==> config.mk <==
export PLATFORM = ihp-sg13g2
export DESIGN_NAME = cla_pipe_adder
export DESIGN_NICKNAME = d
export VERILOG_FILES = /design/src/rtl/cla_pkg.sv /design/src/rtl/cla_group.sv /design/src/rtl/cla_pipe_adder.sv
export SDC_FILE = /design/constraint.sdc
export NUM_CORES = 1
export LEC_CHECK = 0
export BUFFER_PORTS_ARGS = -buffer_cell sg13g2_buf_2
export CAP_MARGIN = 25
export CORE_MARGIN = 25
export CORE_UTILIZATION = 35
export DETAILED_ROUTE_END_ITERATION = 8
export PLACE_DENSITY = 0.58
export SLEW_MARGIN = 20
export SYNTH_ARGS = -nofsm -noshare
export SYNTH_HDL_FRONTEND = slang
export SYNTH_SLANG_ARGS = --single-unit
export TNS_END_PERCENT = 1
==> constraint.sdc <==
create_clock -name clk -period 2.5 [get_ports clk]
set_clock_uncertainty 0.2 [all_clocks]
set_input_delay 0.25 -clock clk [delete_from_list [all_inputs] [get_ports clk]]
set_output_delay 0.25 -clock clk [all_outputs]
set_load 0.01 [all_outputs]
==> src/rtl/cla_pkg.sv <==
// Shared types and elaboration helpers for the pipelined carry-lookahead adder.
// Holds the per-bit S1 pipeline lane, the group-count helper and the geometry check.
package cla_pkg;

    function automatic int ngroups(input int width, input int group);
        return width / group;
    endfunction

    function automatic bit cfg_ok(input int width, input int group);
        return (group >= 2) && (group <= 8) && (width >= group) && ((width % group) == 0);
    endfunction

    // One lane of the S1 pipeline word; the word is an array of these plus the carry-in.
    typedef struct packed {
        logic half_sum;
        logic g;
        logic p;
    } s1_bit_t;

endpackage

==> src/rtl/cla_group.sv <==
// GROUP-bit first-level lookahead: group generate/propagate and flattened internal carries.
// Purely combinational; no backpressure.
// G/P and carries sit in separate processes so G/P never depends on i_c.
module cla_group #(
    parameter int GROUP = 4
) (
    input  logic [GROUP-1:0] i_g,
    input  logic [GROUP-1:0] i_p,
    input  logic             i_c,
    output logic             o_g,
    output logic             o_p,
    output logic [GROUP-1:0] o_c
);

    always_comb begin : p_gp
        logic v_prod;
        v_prod = 1'b0;
        o_g    = 1'b0;
        for (int j = 0; j < GROUP; j++) begin
            v_prod = i_g[j];
            for (int m = j + 1; m < GROUP; m++) begin
                v_prod = v_prod & i_p[m];
            end
            o_g = o_g | v_prod;
        end
        o_p = &i_p;
    end

    // o_c[i] is the carry into bit i, written as a sum of products (no ripple).
    always_comb begin : p_carry
        logic v_term;
        v_term = 1'b0;
        o_c    = '0;
        for (int i = 0; i < GROUP; i++) begin
            v_term = i_c;
            for (int m = 0; m < i; m++) begin
                v_term = v_term & i_p[m];
            end
            o_c[i] = v_term;
            for (int j = 0; j < i; j++) begin
                v_term = i_g[j];
                for (int m = j + 1; m < i; m++) begin
                    v_term = v_term & i_p[m];
                end
                o_c[i] = o_c[i] | v_term;
            end
        end
    end

endmodule

==> src/rtl/cla_pipe_adder.sv <==
// Two-stage pipelined carry-lookahead adder with exposed group carries; CLA_OVF_EN adds ovf.
// Latency 2 clk edges from accept to out_valid, 1 result/cycle.
// Backpressure: out_ready stalls S2 and S1; in_ready = !s1_vld | !s2_vld | out_ready.
module cla_pipe_adder
    import cla_pkg::*;
#(
    parameter int WIDTH = 16,
    parameter int GROUP = 4
) (
    input  logic                   clk,
    input  logic                   rst_n,
    input  logic                   in_valid,
    output logic                   in_ready,
    input  logic [WIDTH-1:0]       a,
    input  logic [WIDTH-1:0]       b,
    input  logic                   cin,
    output logic                   out_valid,
    input  logic                   out_ready,
    output logic [WIDTH-1:0]       sum,
    output logic [WIDTH/GROUP-1:0] carries,
    output logic                   cout
`ifdef CLA_OVF_EN
    ,
    output logic                   ovf
`endif
);

    localparam int NG = ngroups(WIDTH, GROUP);

    if (!cfg_ok(WIDTH, GROUP)) begin : g_bad_cfg
        $error("cla_pipe_adder: WIDTH must be a multiple of GROUP and GROUP must be 2..8");
    end

    s1_bit_t [WIDTH-1:0] w_in_word;
    s1_bit_t [WIDTH-1:0] r_s1_dat;
    logic                r_s1_cin;
    logic                r_s1_vld;
    logic                r_s2_vld;
    logic [WIDTH-1:0]    r_sum;
    logic [NG-1:0]       r_carries;
    logic                r_cout;
`ifdef CLA_OVF_EN
    logic                r_ovf;
`endif

    logic                w_s1_load;
    logic                w_s2_load;
    logic [WIDTH-1:0]    w_g;
    logic [WIDTH-1:0]    w_p;
    logic [WIDTH-1:0]    w_hs;
    logic [NG-1:0]       w_grp_g;
    logic [NG-1:0]       w_grp_p;
    logic [NG:0]         w_c_grp;
    logic [WIDTH-1:0]    w_cvec;
    logic [WIDTH-1:0]    w_sum;

    assign w_s2_load = !r_s2_vld || out_ready;
    assign w_s1_load = !r_s1_vld || w_s2_load;
    assign in_ready  = !r_s1_vld || !r_s2_vld || out_ready;

    always_comb begin
        w_in_word = '0;
        for (int i = 0; i < WIDTH; i++) begin
            w_in_word[i].half_sum = a[i] ^ b[i];
            w_in_word[i].g        = a[i] & b[i];
            w_in_word[i].p        = a[i] | b[i];
        end
    end

    always_comb begin
        w_g  = '0;
        w_p  = '0;
        w_hs = '0;
        for (int i = 0; i < WIDTH; i++) begin
            w_g[i]  = r_s1_dat[i].g;
            w_p[i]  = r_s1_dat[i].p;
            w_hs[i] = r_s1_dat[i].half_sum;
        end
    end

    for (genvar k = 0; k < NG; k++) begin : g_grp
        cla_group #(
            .GROUP (GROUP)
        ) u_grp (
            .i_g (w_g[k*GROUP +: GROUP]),
            .i_p (w_p[k*GROUP +: GROUP]),
            .i_c (w_c_grp[k]),
            .o_g (w_grp_g[k]),
            .o_p (w_grp_p[k]),
            .o_c (w_cvec[k*GROUP +: GROUP])
        );
    end

    // Second-level lookahead: every C[k] built directly from group G/P and cin.
    always_comb begin : p_level2
        logic v_prod;
        logic v_or;
        v_prod     = 1'b0;
        v_or       = 1'b0;
        w_c_grp    = '0;
        w_c_grp[0] = r_s1_cin;
        for (int k = 1; k <= NG; k++) begin
            v_or = r_s1_cin;
            for (int j = 0; j < k; j++) begin
                v_or = v_or & w_grp_p[j];
            end
            for (int j = 0; j < k; j++) begin
                v_prod = w_grp_g[j];
                for (int m = j + 1; m < k; m++) begin
                    v_prod = v_prod & w_grp_p[m];
                end
                v_or = v_or | v_prod;
            end
            w_c_grp[k] = v_or;
        end
    end

    assign w_sum = w_hs ^ w_cvec;

    always_ff @(posedge clk or negedge rst_n) begin
        if (!rst_n) begin
            r_s1_vld <= 1'b0;
            r_s1_cin <= 1'b0;
            r_s1_dat <= '0;
        end else if (w_s1_load) begin
            r_s1_vld <= in_valid;
            if (in_valid) begin
                r_s1_dat <= w_in_word;
                r_s1_cin <= cin;
            end
        end
    end

    always_ff @(posedge clk or negedge rst_n) begin
        if (!rst_n) begin
            r_s2_vld  <= 1'b0;
            r_sum     <= '0;
            r_carries <= '0;
            r_cout    <= 1'b0;
`ifdef CLA_OVF_EN
            r_ovf     <= 1'b0;
`endif
        end else if (w_s2_load) begin
            r_s2_vld <= r_s1_vld;
            if (r_s1_vld) begin
                r_sum     <= w_sum;
                r_carries <= w_c_grp[NG:1];
                r_cout    <= w_c_grp[NG];
`ifdef CLA_OVF_EN
                r_ovf     <= w_c_grp[NG] ^ w_cvec[WIDTH-1];
`endif
            end
        end
    end

    assign out_valid = r_s2_vld;
    assign sum       = r_sum;
    assign carries   = r_carries;
    assign cout      = r_cout;
`ifdef CLA_OVF_EN
    assign ovf       = r_ovf;
`endif

endmodule
==> run_results.csv, run 1 <==
group,metric,value,unit
outcome,outcome,"finished, violations left",
outcome,violations,"max-fanout violations",
synthesis,synth_area_per_cell,16.9,um2
worst_setup_path,setup.worst_path.end_class,"flop",
sta,hold_viol_final,0,
global_routing,use_metal2,0.124,
worst_setup_path,required,2.51,ns
synthesis,synth_nets,399,
drt,dr.pass1.iters,4,
clock_network,clkSinkCount,71,
synthesis,synth_top_area_cell,"dfrbpq_1",
drt,drt-initial-drc-count,129,
final_layout,area.growth.synth_to_final,32.0,%
sta,period_needed,1.65,ns
sta,rsz0062_at_grt,"false",
final_layout,antenna_cells,0,
drt,ant_nets,0,
pwr,power.total,3.23,mW
clock_network,cts_made_buffers,17,
final_layout,final_cell_mix,"nand2_1 (73), dfrbpq_1 (71), buf_2 (60), dlygate4sd3_1 (53), o21ai_1 (50)",
global_routing,metal3_usage,0.0789,
sta,slew_headroom,0.902,
floorplan,start_util,0.362,
floorplan,io_pins,60,
global_routing,grt_pass1_wl,18800,um
synthesis,ys_types,24,
pwr,leakage,602,nW
floorplan,die_h,182,um
drt,vias_per_cell,5.53,
place,portBuffers,59,
drt,via_count,2851,
final_layout,nets,546,
drt,wl_per_cell,22.9,um
worst_setup_path,cp-start-kind,"primary input",
worst_setup_path,worstPathArrival,1.66,ns
clock_network,cts_tree,"done",
synthesis,ys_top_cells_by_area,"dfrbpq_1 (57%), nand2_1 (8.6%), o21ai_1 (7.4%)",
worst_setup_path,r2r_slack,0.98,ns
final_layout,final_common_cell,"nand2_1",
floorplan,tap_cells,0,
sta,tightest_slew,0.246,ns
worst_setup_path,worst-path-max-fanout,6,
sta,fmax,606,MHz
place,place.gp.congestion,0.507,
floorplan,die_x,182,um
sta,setup_tns,0,ns
sta,setup_viol,0,
sta,final-max-slew-violation-count,0,
min_path,min_path_type,"flop to flop",
sta,fin_crit_sh,0.660,
drt,drt_wl_total,11800,um
floorplan,die_area,0.0332,mm2
global_routing,grt_max_degree,17,
pwr,ir_drop,15.5,mV
global_routing,antenna_found_initial,0,
place,place_hpwl,9050,um
synthesis,synthCells,362,
synthesis,yosysTopAreaCellShare,0.568,
sta,setup_ws,0.851,ns
pwr,powerDensity,400,mW/mm2
clock_network,clock-root-buffer,"buf_4",
floorplan,rows,34,
clock_network,path_clk_slew,0.03,ns
drt,drc,0,
clock_network,cts_resized,0,
floorplan,core,0.0169,mm2
synthesis,ys_ff_latch,71,
synthesis,synth-seq-area-share,0.568,
place,dp_slack,0.903,ns
global_routing,grt.metal4_usage,0,
clock_network,ctsLongestPathBuffers,2,
final_layout,layout-drive-gt1-share,0.157,
worst_setup_path,path_class,"primary input to flop",
synthesis,synthesis.area,0.00613,mm2
clock_network,ctsHtreeMaxLevel,4,
sta,drv_fanout,1,
synthesis,yosysWarnings,1,
global_routing,grt-busiest-layer,"Metal2",
synthesis,synthFlopType,"dfrbpq_1",
global_routing,grt_overflow,0,
job,cap_violations,0,
clock_network,insertion_delay,0.34,ns
global_routing,grt_pass1_vias,3017,
global_routing,grt_use_total,0.0496,
## metal layers
layer   routed length, um  vias up
Metal1                  -     1579
Metal2               6610     1244
Metal3               5110       28
Metal4                 88        0
Metal5                  0        -
## synthesized netlist by cell type (all sizes together), types with 3 or more instances
master,n
xor2,3
nand2,73
xnor2,24
buf,16
dfrbpq,71
nand4,4
nand2b,5
nand3,10
nor3,18
a21o,6
a21oi,29
or4,3
nand3b,6
mux2,4
o21ai,50
nor2,12
inv,22
## cells by family after synthesis
| logic type | share of synthesized area |
|---|---|
| compound gates | 0.136 |
| simple gates | 0.181 |
| mux | 0.0124 |
| flops | 0.568 |
| xor+xnor | 0.0640 |
| buf+inv | 0.0388 |
## critical path: stages
cell,delay [ns]
dlygate4sd3_1,0.36
buf_2,0.08
nand3b_1,0.14
nand2_1,0.15
buf_1,0.17
nor3_1,0.05
dlygate4sd3_1,0.38
a21oi_1,0.07
## power breakdown
part,internal (mW),switching (mW),total (mW)
combinational,0.267,0.267,0.535
sequential,1.79,0.0984,1.89
clock,0.492,0.310,0.803
## state kept, by name, summed over array words and instances (netlist names)
name	cells
sum	16
r_s1_vld	1
r_s1_dat	48
carries	4
r_s1_cin	1
out_valid	1
## final timing paths
path | from | endpoint | depth (start not counted)
setup reg to reg | r_s1_vld$_DFFE_PN0P_ | r_s1_dat[18]$_DFFE_PN0P_ | 6
min in group asynchronous | rst_n | r_s1_dat[16]$_DFFE_PN0P_ | 2
max in group asynchronous | rst_n | r_s1_dat[28]$_DFFE_PN0P_ | 5
setup / recovery | out_ready | r_s1_dat[18]$_DFFE_PN0P_ | 8
hold reg to reg | sum[14]$_DFFE_PN0P_ | sum[14]$_DFFE_PN0P_ | 2
hold / removal | sum[14]$_DFFE_PN0P_ | sum[14]$_DFFE_PN0P_ | 2
## what timing repair did
item                                    in CTS  in global routing
hold buffers                                53                  0
hold endpoints to repair                    54                  0
setup buffers                                0                  0
endpoints found under the setup margin       0                  0
## stage by stage
step	area [um2]	util	hold slack (ns)	instances
after floorplan	6130	-	0.0616	362
after global placement	6780	0.401	0.0700	437
after detailed placement	6780	0.401	0.0761	437
after CTS	8080	0.478	0.0853	516
after global routing	8080	0.478	0.0934	516
final	8080	0.478	0.0815	516
## cell type report
cell class | count | area, um2
inverter | 22 | 120
clock buffer | 17 | 392
fill | 1016 | 8820
multi-input combinational | 253 | 2410
clock inverter | 9 | 49.0
timing repair buffer | 144 | 1630
sequential | 71 | 3480
No activity file was read; power rests on OpenSTA's default activity.
==> run 2: changes to the inputs <==
--- a/config.mk
+++ b/config.mk
@@ -10,7 +10,7 @@
 export CORE_MARGIN = 25
 export CORE_UTILIZATION = 35
 export DETAILED_ROUTE_END_ITERATION = 8
-export PLACE_DENSITY = 0.58
+export PLACE_DENSITY = 0.6
 export SLEW_MARGIN = 20
 export SYNTH_ARGS = -nofsm -noshare
 export SYNTH_HDL_FRONTEND = slang
==> constraint.sdc (replaced) <==
create_clock -name clk -period 1.4 [get_ports clk]
set_clock_uncertainty 0.2 [all_clocks]
set_input_delay 0.14 -clock clk [delete_from_list [all_inputs] [get_ports clk]]
set_output_delay 0.14 -clock clk [all_outputs]
set_load 0.01 [all_outputs]
==> run_results.csv, run 2 (synthesis gave the netlist of run 1 again) <==
group,metric,value,unit
drt,wl_per_cell,22.5,um
worst_setup_path,worst-path-max-fanout,4,
floorplan,tap_cells,0,
global_routing,grt_max_degree,17,
clock_network,cts_tree,"done",
pwr,powerDensity,701,mW/mm2
final_layout,antenna_cells,0,
outcome,outcome,"finished, violations left",
global_routing,antenna_found_initial,0,
floorplan,die_x,182,um
sta,hold_viol_final,0,
pwr,leakage,596,nW
drt,drc,0,
place,place_hpwl,9120,um
floorplan,start_util,0.362,
worst_setup_path,required,1.42,ns
clock_network,ctsHtreeMaxLevel,4,
sta,fin_crit_sh,0.986,
sta,setup_ws,0.0200,ns
clock_network,path_clk_slew,0.03,ns
pwr,ir_drop,7.95,mV
place,dp_slack,0.0326,ns
outcome,violations,"max-fanout violations",
final_layout,top_register,"r_s1_dat",
global_routing,grt_overflow,0,
sta,slew_headroom,0.924,
job,cap_violations,0,
floorplan,core,0.0169,mm2
sta,fmax,725,MHz
drt,drt_wl_total,12000,um
clock_network,cts_made_buffers,17,
global_routing,grt_pass1_wl,19200,um
drt,wl_metal3,5580,um
drt,ant_nets,0,
floorplan,die_area,0.0332,mm2
min_path,min_path_type,"flop to flop",
drt,drt-initial-drc-count,130,
worst_setup_path,worstPathArrival,1.40,ns
worst_setup_path,setup.worst_path.end_class,"flop",
worst_setup_path,cp-start-kind,"flop",
place,portBuffers,59,
final_layout,layout-drive-gt1-share,0.194,
final_layout,area.growth.synth_to_final,35.1,%
drt,dr.pass1.iters,4,
clock_network,clkSinkCount,71,
clock_network,ctsLongestPathBuffers,2,
clock_network,clock-root-buffer,"buf_4",
drt,wl_metal4,65,um
drt,via_count,2898,
sta,tightest_slew,0.189,ns
clock_network,insertion_delay,0.33,ns
final_layout,final_cell_mix,"buf_2 (73), nand2_1 (70), dfrbpq_1 (69), dlygate4sd3_1 (53), o21ai_1 (50)",
floorplan,io_pins,60,
sta,setup_viol,0,
sta,period_needed,1.38,ns
sta,final-max-slew-violation-count,0,
global_routing,grt_pass1_vias,3118,
place,place.gp.congestion,0.511,
sta,rsz0062_at_grt,"true",
floorplan,rows,34,
drt,vias_per_cell,5.46,
worst_setup_path,path_class,"flop to flop",
final_layout,nets,561,
drt,wl_metal2,6330,um
floorplan,die_h,182,um
global_routing,grt_use_total,0.0508,
final_layout,largest_register_ffs,48,
sta,drv_fanout,1,
final_layout,final_common_cell,"buf_2",
final_layout,post-route-util,0.490,
-- run 2: changes by cell type in the layout (fill, tap and decap cells not counted) --
cell / before / now
buf_2: 60 / 73
dfrbpq_2: 0 / 2
nand2_1: 73 / 70
buf_4: 1 / 3
nand2_2: 0 / 3
buf_1: 31 / 29
dfrbpq_1: 71 / 69
buf_8: 16 / 18
-- run 2: final timing paths --
kind,to,from,cells past startpoint,slack (ns)
setup reg to reg,sum[11]$_DFFE_PN0P_,r_s1_dat[7]$_DFFE_PN0P_,8,0.02
setup / recovery,sum[11]$_DFFE_PN0P_,r_s1_dat[7]$_DFFE_PN0P_,8,0.02
max in group asynchronous,r_s1_dat[15]$_DFFE_PN0P_,rst_n,4,0.40
min in group asynchronous,r_s1_dat[23]$_DFFE_PN0P_,rst_n,2,0.20
hold / removal,sum[3]$_DFFE_PN0P_,sum[3]$_DFFE_PN0P_,2,0.08
hold reg to reg,sum[3]$_DFFE_PN0P_,sum[3]$_DFFE_PN0P_,2,0.08
-- run 2: final cells by class --
type	instances	area, um2
Sequential cell	71	3480
Timing Repair Buffer	159	1810
Inverter	22	120
Clock buffer	17	392
Fill cell	982	8630
Multi-Input combinational cell	253	2420
Clock inverter	9	49.0
-- run 2: repair_timing --
action                                  CTS  global route
hold endpoints to repair                 64             0
endpoints found under the setup margin    0            22
setup buffers                             0             1
hold buffers                             53             0
resized for setup                         0             5
-- run 2: metrics by stage --
stage          TNS [ns]  power [mW]  cell area [um2]  hold WS, ns  instances
2_1_floorplan         0        3.86             6130       0.0368        362
3_3_place_gp          0        4.30             6940       0.0711        451
3_5_place_dp          0        4.32             6940       0.0748        451
4_1_cts               0        5.86             8250       0.0851        530
5_1_grt          -0.298        6.10             8280       0.0929        531
6_report              0        5.80             8280       0.0819        531
-- run 2: routing by layer --
metal,track usage,up-vias,share of wire
Metal1,-,1612,-
Metal4,0,0,0.0054
Metal2,0.120,1274,0.53
Metal5,0,-,0
Metal3,0.0870,12,0.47
-- run 2: where the power goes --
part           switching (mW)  internal [mW]  total, mW
logic                   0.491          0.511       1.00
registers               0.163           3.21       3.37
clock network           0.550          0.879       1.43
-- run 2: critical path: stages (launching register included) --
cell and delay, ns:
dfrbpq_2 0.19, or4_1 0.21, a21o_2 0.15, nand3_1 0.05, buf_4 0.10, buf_1 0.09, nand3_1 0.09, mux2_1 0.15
nand2_1 0.04
==> run 3: changes to the inputs <==
--- a/config.mk
+++ b/config.mk
@@ -8,9 +8,10 @@
 export BUFFER_PORTS_ARGS = -buffer_cell sg13g2_buf_2
 export CAP_MARGIN = 25
 export CORE_MARGIN = 25
-export CORE_UTILIZATION = 35
+export CORE_UTILIZATION = 51
+export CTS_CLUSTER_DIAMETER = 50
 export DETAILED_ROUTE_END_ITERATION = 8
-export PLACE_DENSITY = 0.6
+export PLACE_DENSITY = 0.81
 export SLEW_MARGIN = 20
 export SYNTH_ARGS = -nofsm -noshare
 export SYNTH_HDL_FRONTEND = slang
==> run_results.csv, run 3 (synthesis gave the netlist of run 1 again) <==
group,metric,value,unit
drt,drt_wl_total,12400,um
sta,hold_viol_final,0,
sta,drv_fanout,1,
global_routing,grt.metal4_usage,0,
sta,final-max-slew-violation-count,0,
sta,period_needed,1.46,ns
drt,ant_nets,0,
worst_setup_path,cp-start-kind,"flop",
clock_network,clock-root-buffer,"buf_4",
place,dp_slack,0.000411,ns
final_layout,nets,560,
worst_setup_path,setup.worst_path.end_class,"flop",
sta,tightest_slew,0.225,ns
drt,dr.pass1.iters,4,
final_layout,antenna_cells,0,
floorplan,rows,28,
floorplan,core,0.0115,mm2
clock_network,insertion_delay,0.33,ns
global_routing,antenna_found_initial,0,
worst_setup_path,required,1.40,ns
floorplan,io_pins,60,
drt,drc,0,
worst_setup_path,slowest_delay,0.21,ns
final_layout,area.growth.synth_to_final,34.5,%
worst_setup_path,slowest_stage,"a221oi_1",
clock_network,cts_made_buffers,17,
clock_network,ctsLongestPathBuffers,2,
clock_network,path_clk_slew,0.03,ns
clock_network,cts_tree,"done",
global_routing,use_metal2,0.184,
final_layout,final_cell_mix,"nand2_1 (72), buf_2 (68), dfrbpq_1 (65), o21ai_1 (50), dlygate4sd3_1 (50)",
place,portBuffers,59,
worst_setup_path,worst-path-max-fanout,5,
clock_network,clkSinkCount,71,
sta,rsz0062_at_grt,"true",
sta,setup_ws,-0.0555,ns
sta,fin_crit_sh,1.04,
worst_setup_path,cp_common_cell,"o21ai_1",
final_layout,top_register,"r_s1_dat",
outcome,outcome,"finished, violations left",
outcome,violations,"max-fanout violations, negative setup slack",
global_routing,grt_use_total,0.0661,
sta,slew_headroom,0.910,
global_routing,grt_max_degree,17,
floorplan,tap_cells,0,
job,cap_violations,0,
drt,wl_metal4,339,um
sta,fmax,687,MHz
pwr,ir_drop,10.3,mV
place,place_hpwl,8900,um
global_routing,grt_pass1_vias,3029,
pwr,powerDensity,710,mW/mm2
drt,wl_metal3,4890,um
drt,vias_per_cell,5.77,
pwr,power.total,5.85,mW
drt,drt-initial-drc-count,275,
final_layout,layout-drive-gt1-share,0.191,
final_layout,postLayoutCellArea,0.00824,mm2
drt,via_count,3057,
final_layout,fillerInstances,486,
pwr,leakage,279,nW
global_routing,grt_pass1_wl,19400,um
global_routing,grt_overflow,0,
floorplan,die_x,160,um
drt,wl_metal2,7200,um
place,place_area,0.00692,mm2
drt,wl_per_cell,23.4,um
floorplan,start_util,0.531,
place,place.gp.congestion,0.498,
global_routing,grt-busiest-layer,"Metal2",
floorplan,die_area,0.0255,mm2
worst_setup_path,crit_buf_inv,2,
sta,setup_viol,2,
floorplan,die_h,160,um
min_path,min_path_type,"flop to flop",
worst_setup_path,crit_chain,"nand2_2 -> o21ai_1 -> buf_1 -> nand3_1 -> buf_4 -> a221oi_1 -> xnor2_1 -> o21ai_1",
global_routing,metal3_usage,0.0911,
final_layout,final_common_cell,"nand2_1",
final_layout,largest_register_ffs,48,
worst_setup_path,critical_path.top_delay_family,"compound AO/OA/AOI/OAI gates",
clock_network,ctsHtreeMaxLevel,4,
worst_setup_path,path_class,"flop to flop",
worst_setup_path,worstPathArrival,1.46,ns
-- run 3: cell types whose count changed in the layout (fill, tap and decap cells not counted), sizes merged --
| cell | before | now |
|---|---|---|
| dlygate4sd3 | 53 | 50 |
| buf | 123 | 125 |
-- run 3: cell type report --
cell class              instances  area, um2  share of cell area
clock buffers                  17        392              0.0476
clock inverters                 9       49.0             0.00595
inverters                      22        120              0.0145
multi-input cells             253       2420               0.294
flip-flops and latches         71       3490               0.423
repair buffers                158       1770               0.215
-- run 3: per-stage QoR --
stage | setup TNS (ns) | hold slack (ns) | instances | util
floorplan | 0 | 0.0368 | 362 | -
global placement | 0 | 0.0706 | 449 | 0.600
detailed placement | 0 | 0.0746 | 449 | 0.600
CTS | 0 | 0.0837 | 526 | 0.709
global route | -0.551 | 0.102 | 530 | 0.714
finish | -0.0788 | 0.0785 | 530 | 0.714
-- run 3: where the power goes --
group | switching, mW | total (mW) | internal (mW)
sequential | 0.167 | 3.38 | 3.21
clock | 0.560 | 1.44 | 0.880
combinational | 0.521 | 1.03 | 0.512
total | 1.25 | 5.85 | 4.60
-- run 3: repair_timing --
action	CTS	global route
setup buffers	1	4
resized for setup	0	9
setup endpoints to repair	1	13
hold buffers	50	0
hold endpoints to repair	60	0
pin swaps	0	9
-- run 3: worst paths after layout --
kind | from | to | slack, ns | cells past startpoint
min in group asynchronous | rst_n | r_s1_dat[20]$_DFFE_PN0P_ | 0.18 | 2
worst min register to register | sum[2]$_DFFE_PN0P_ | sum[2]$_DFFE_PN0P_ | 0.08 | 2
worst min-delay path | sum[2]$_DFFE_PN0P_ | sum[2]$_DFFE_PN0P_ | 0.08 | 2
worst max register to register | r_s1_dat[9]$_DFFE_PN0P_ | sum[12]$_DFFE_PN0P_ | -0.06 | 8
max in group asynchronous | rst_n | sum[6]$_DFFE_PN0P_ | 0.41 | 4
worst max-delay path | r_s1_dat[9]$_DFFE_PN0P_ | sum[12]$_DFFE_PN0P_ | -0.06 | 8
-- run 3: worst min-delay path, stage by stage, from the launching register on --
cell and delay, ns:
dfrbpq_1 0.17, nand2_1 0.03, o21ai_1 0.04
-- run 3: layer usage --
layer | up-vias | share of wire
Metal5 | - | 0
Metal4 | 0 | 0.027
Metal3 | 72 | 0.39
Metal2 | 1375 | 0.58
Metal1 | 1610 | -
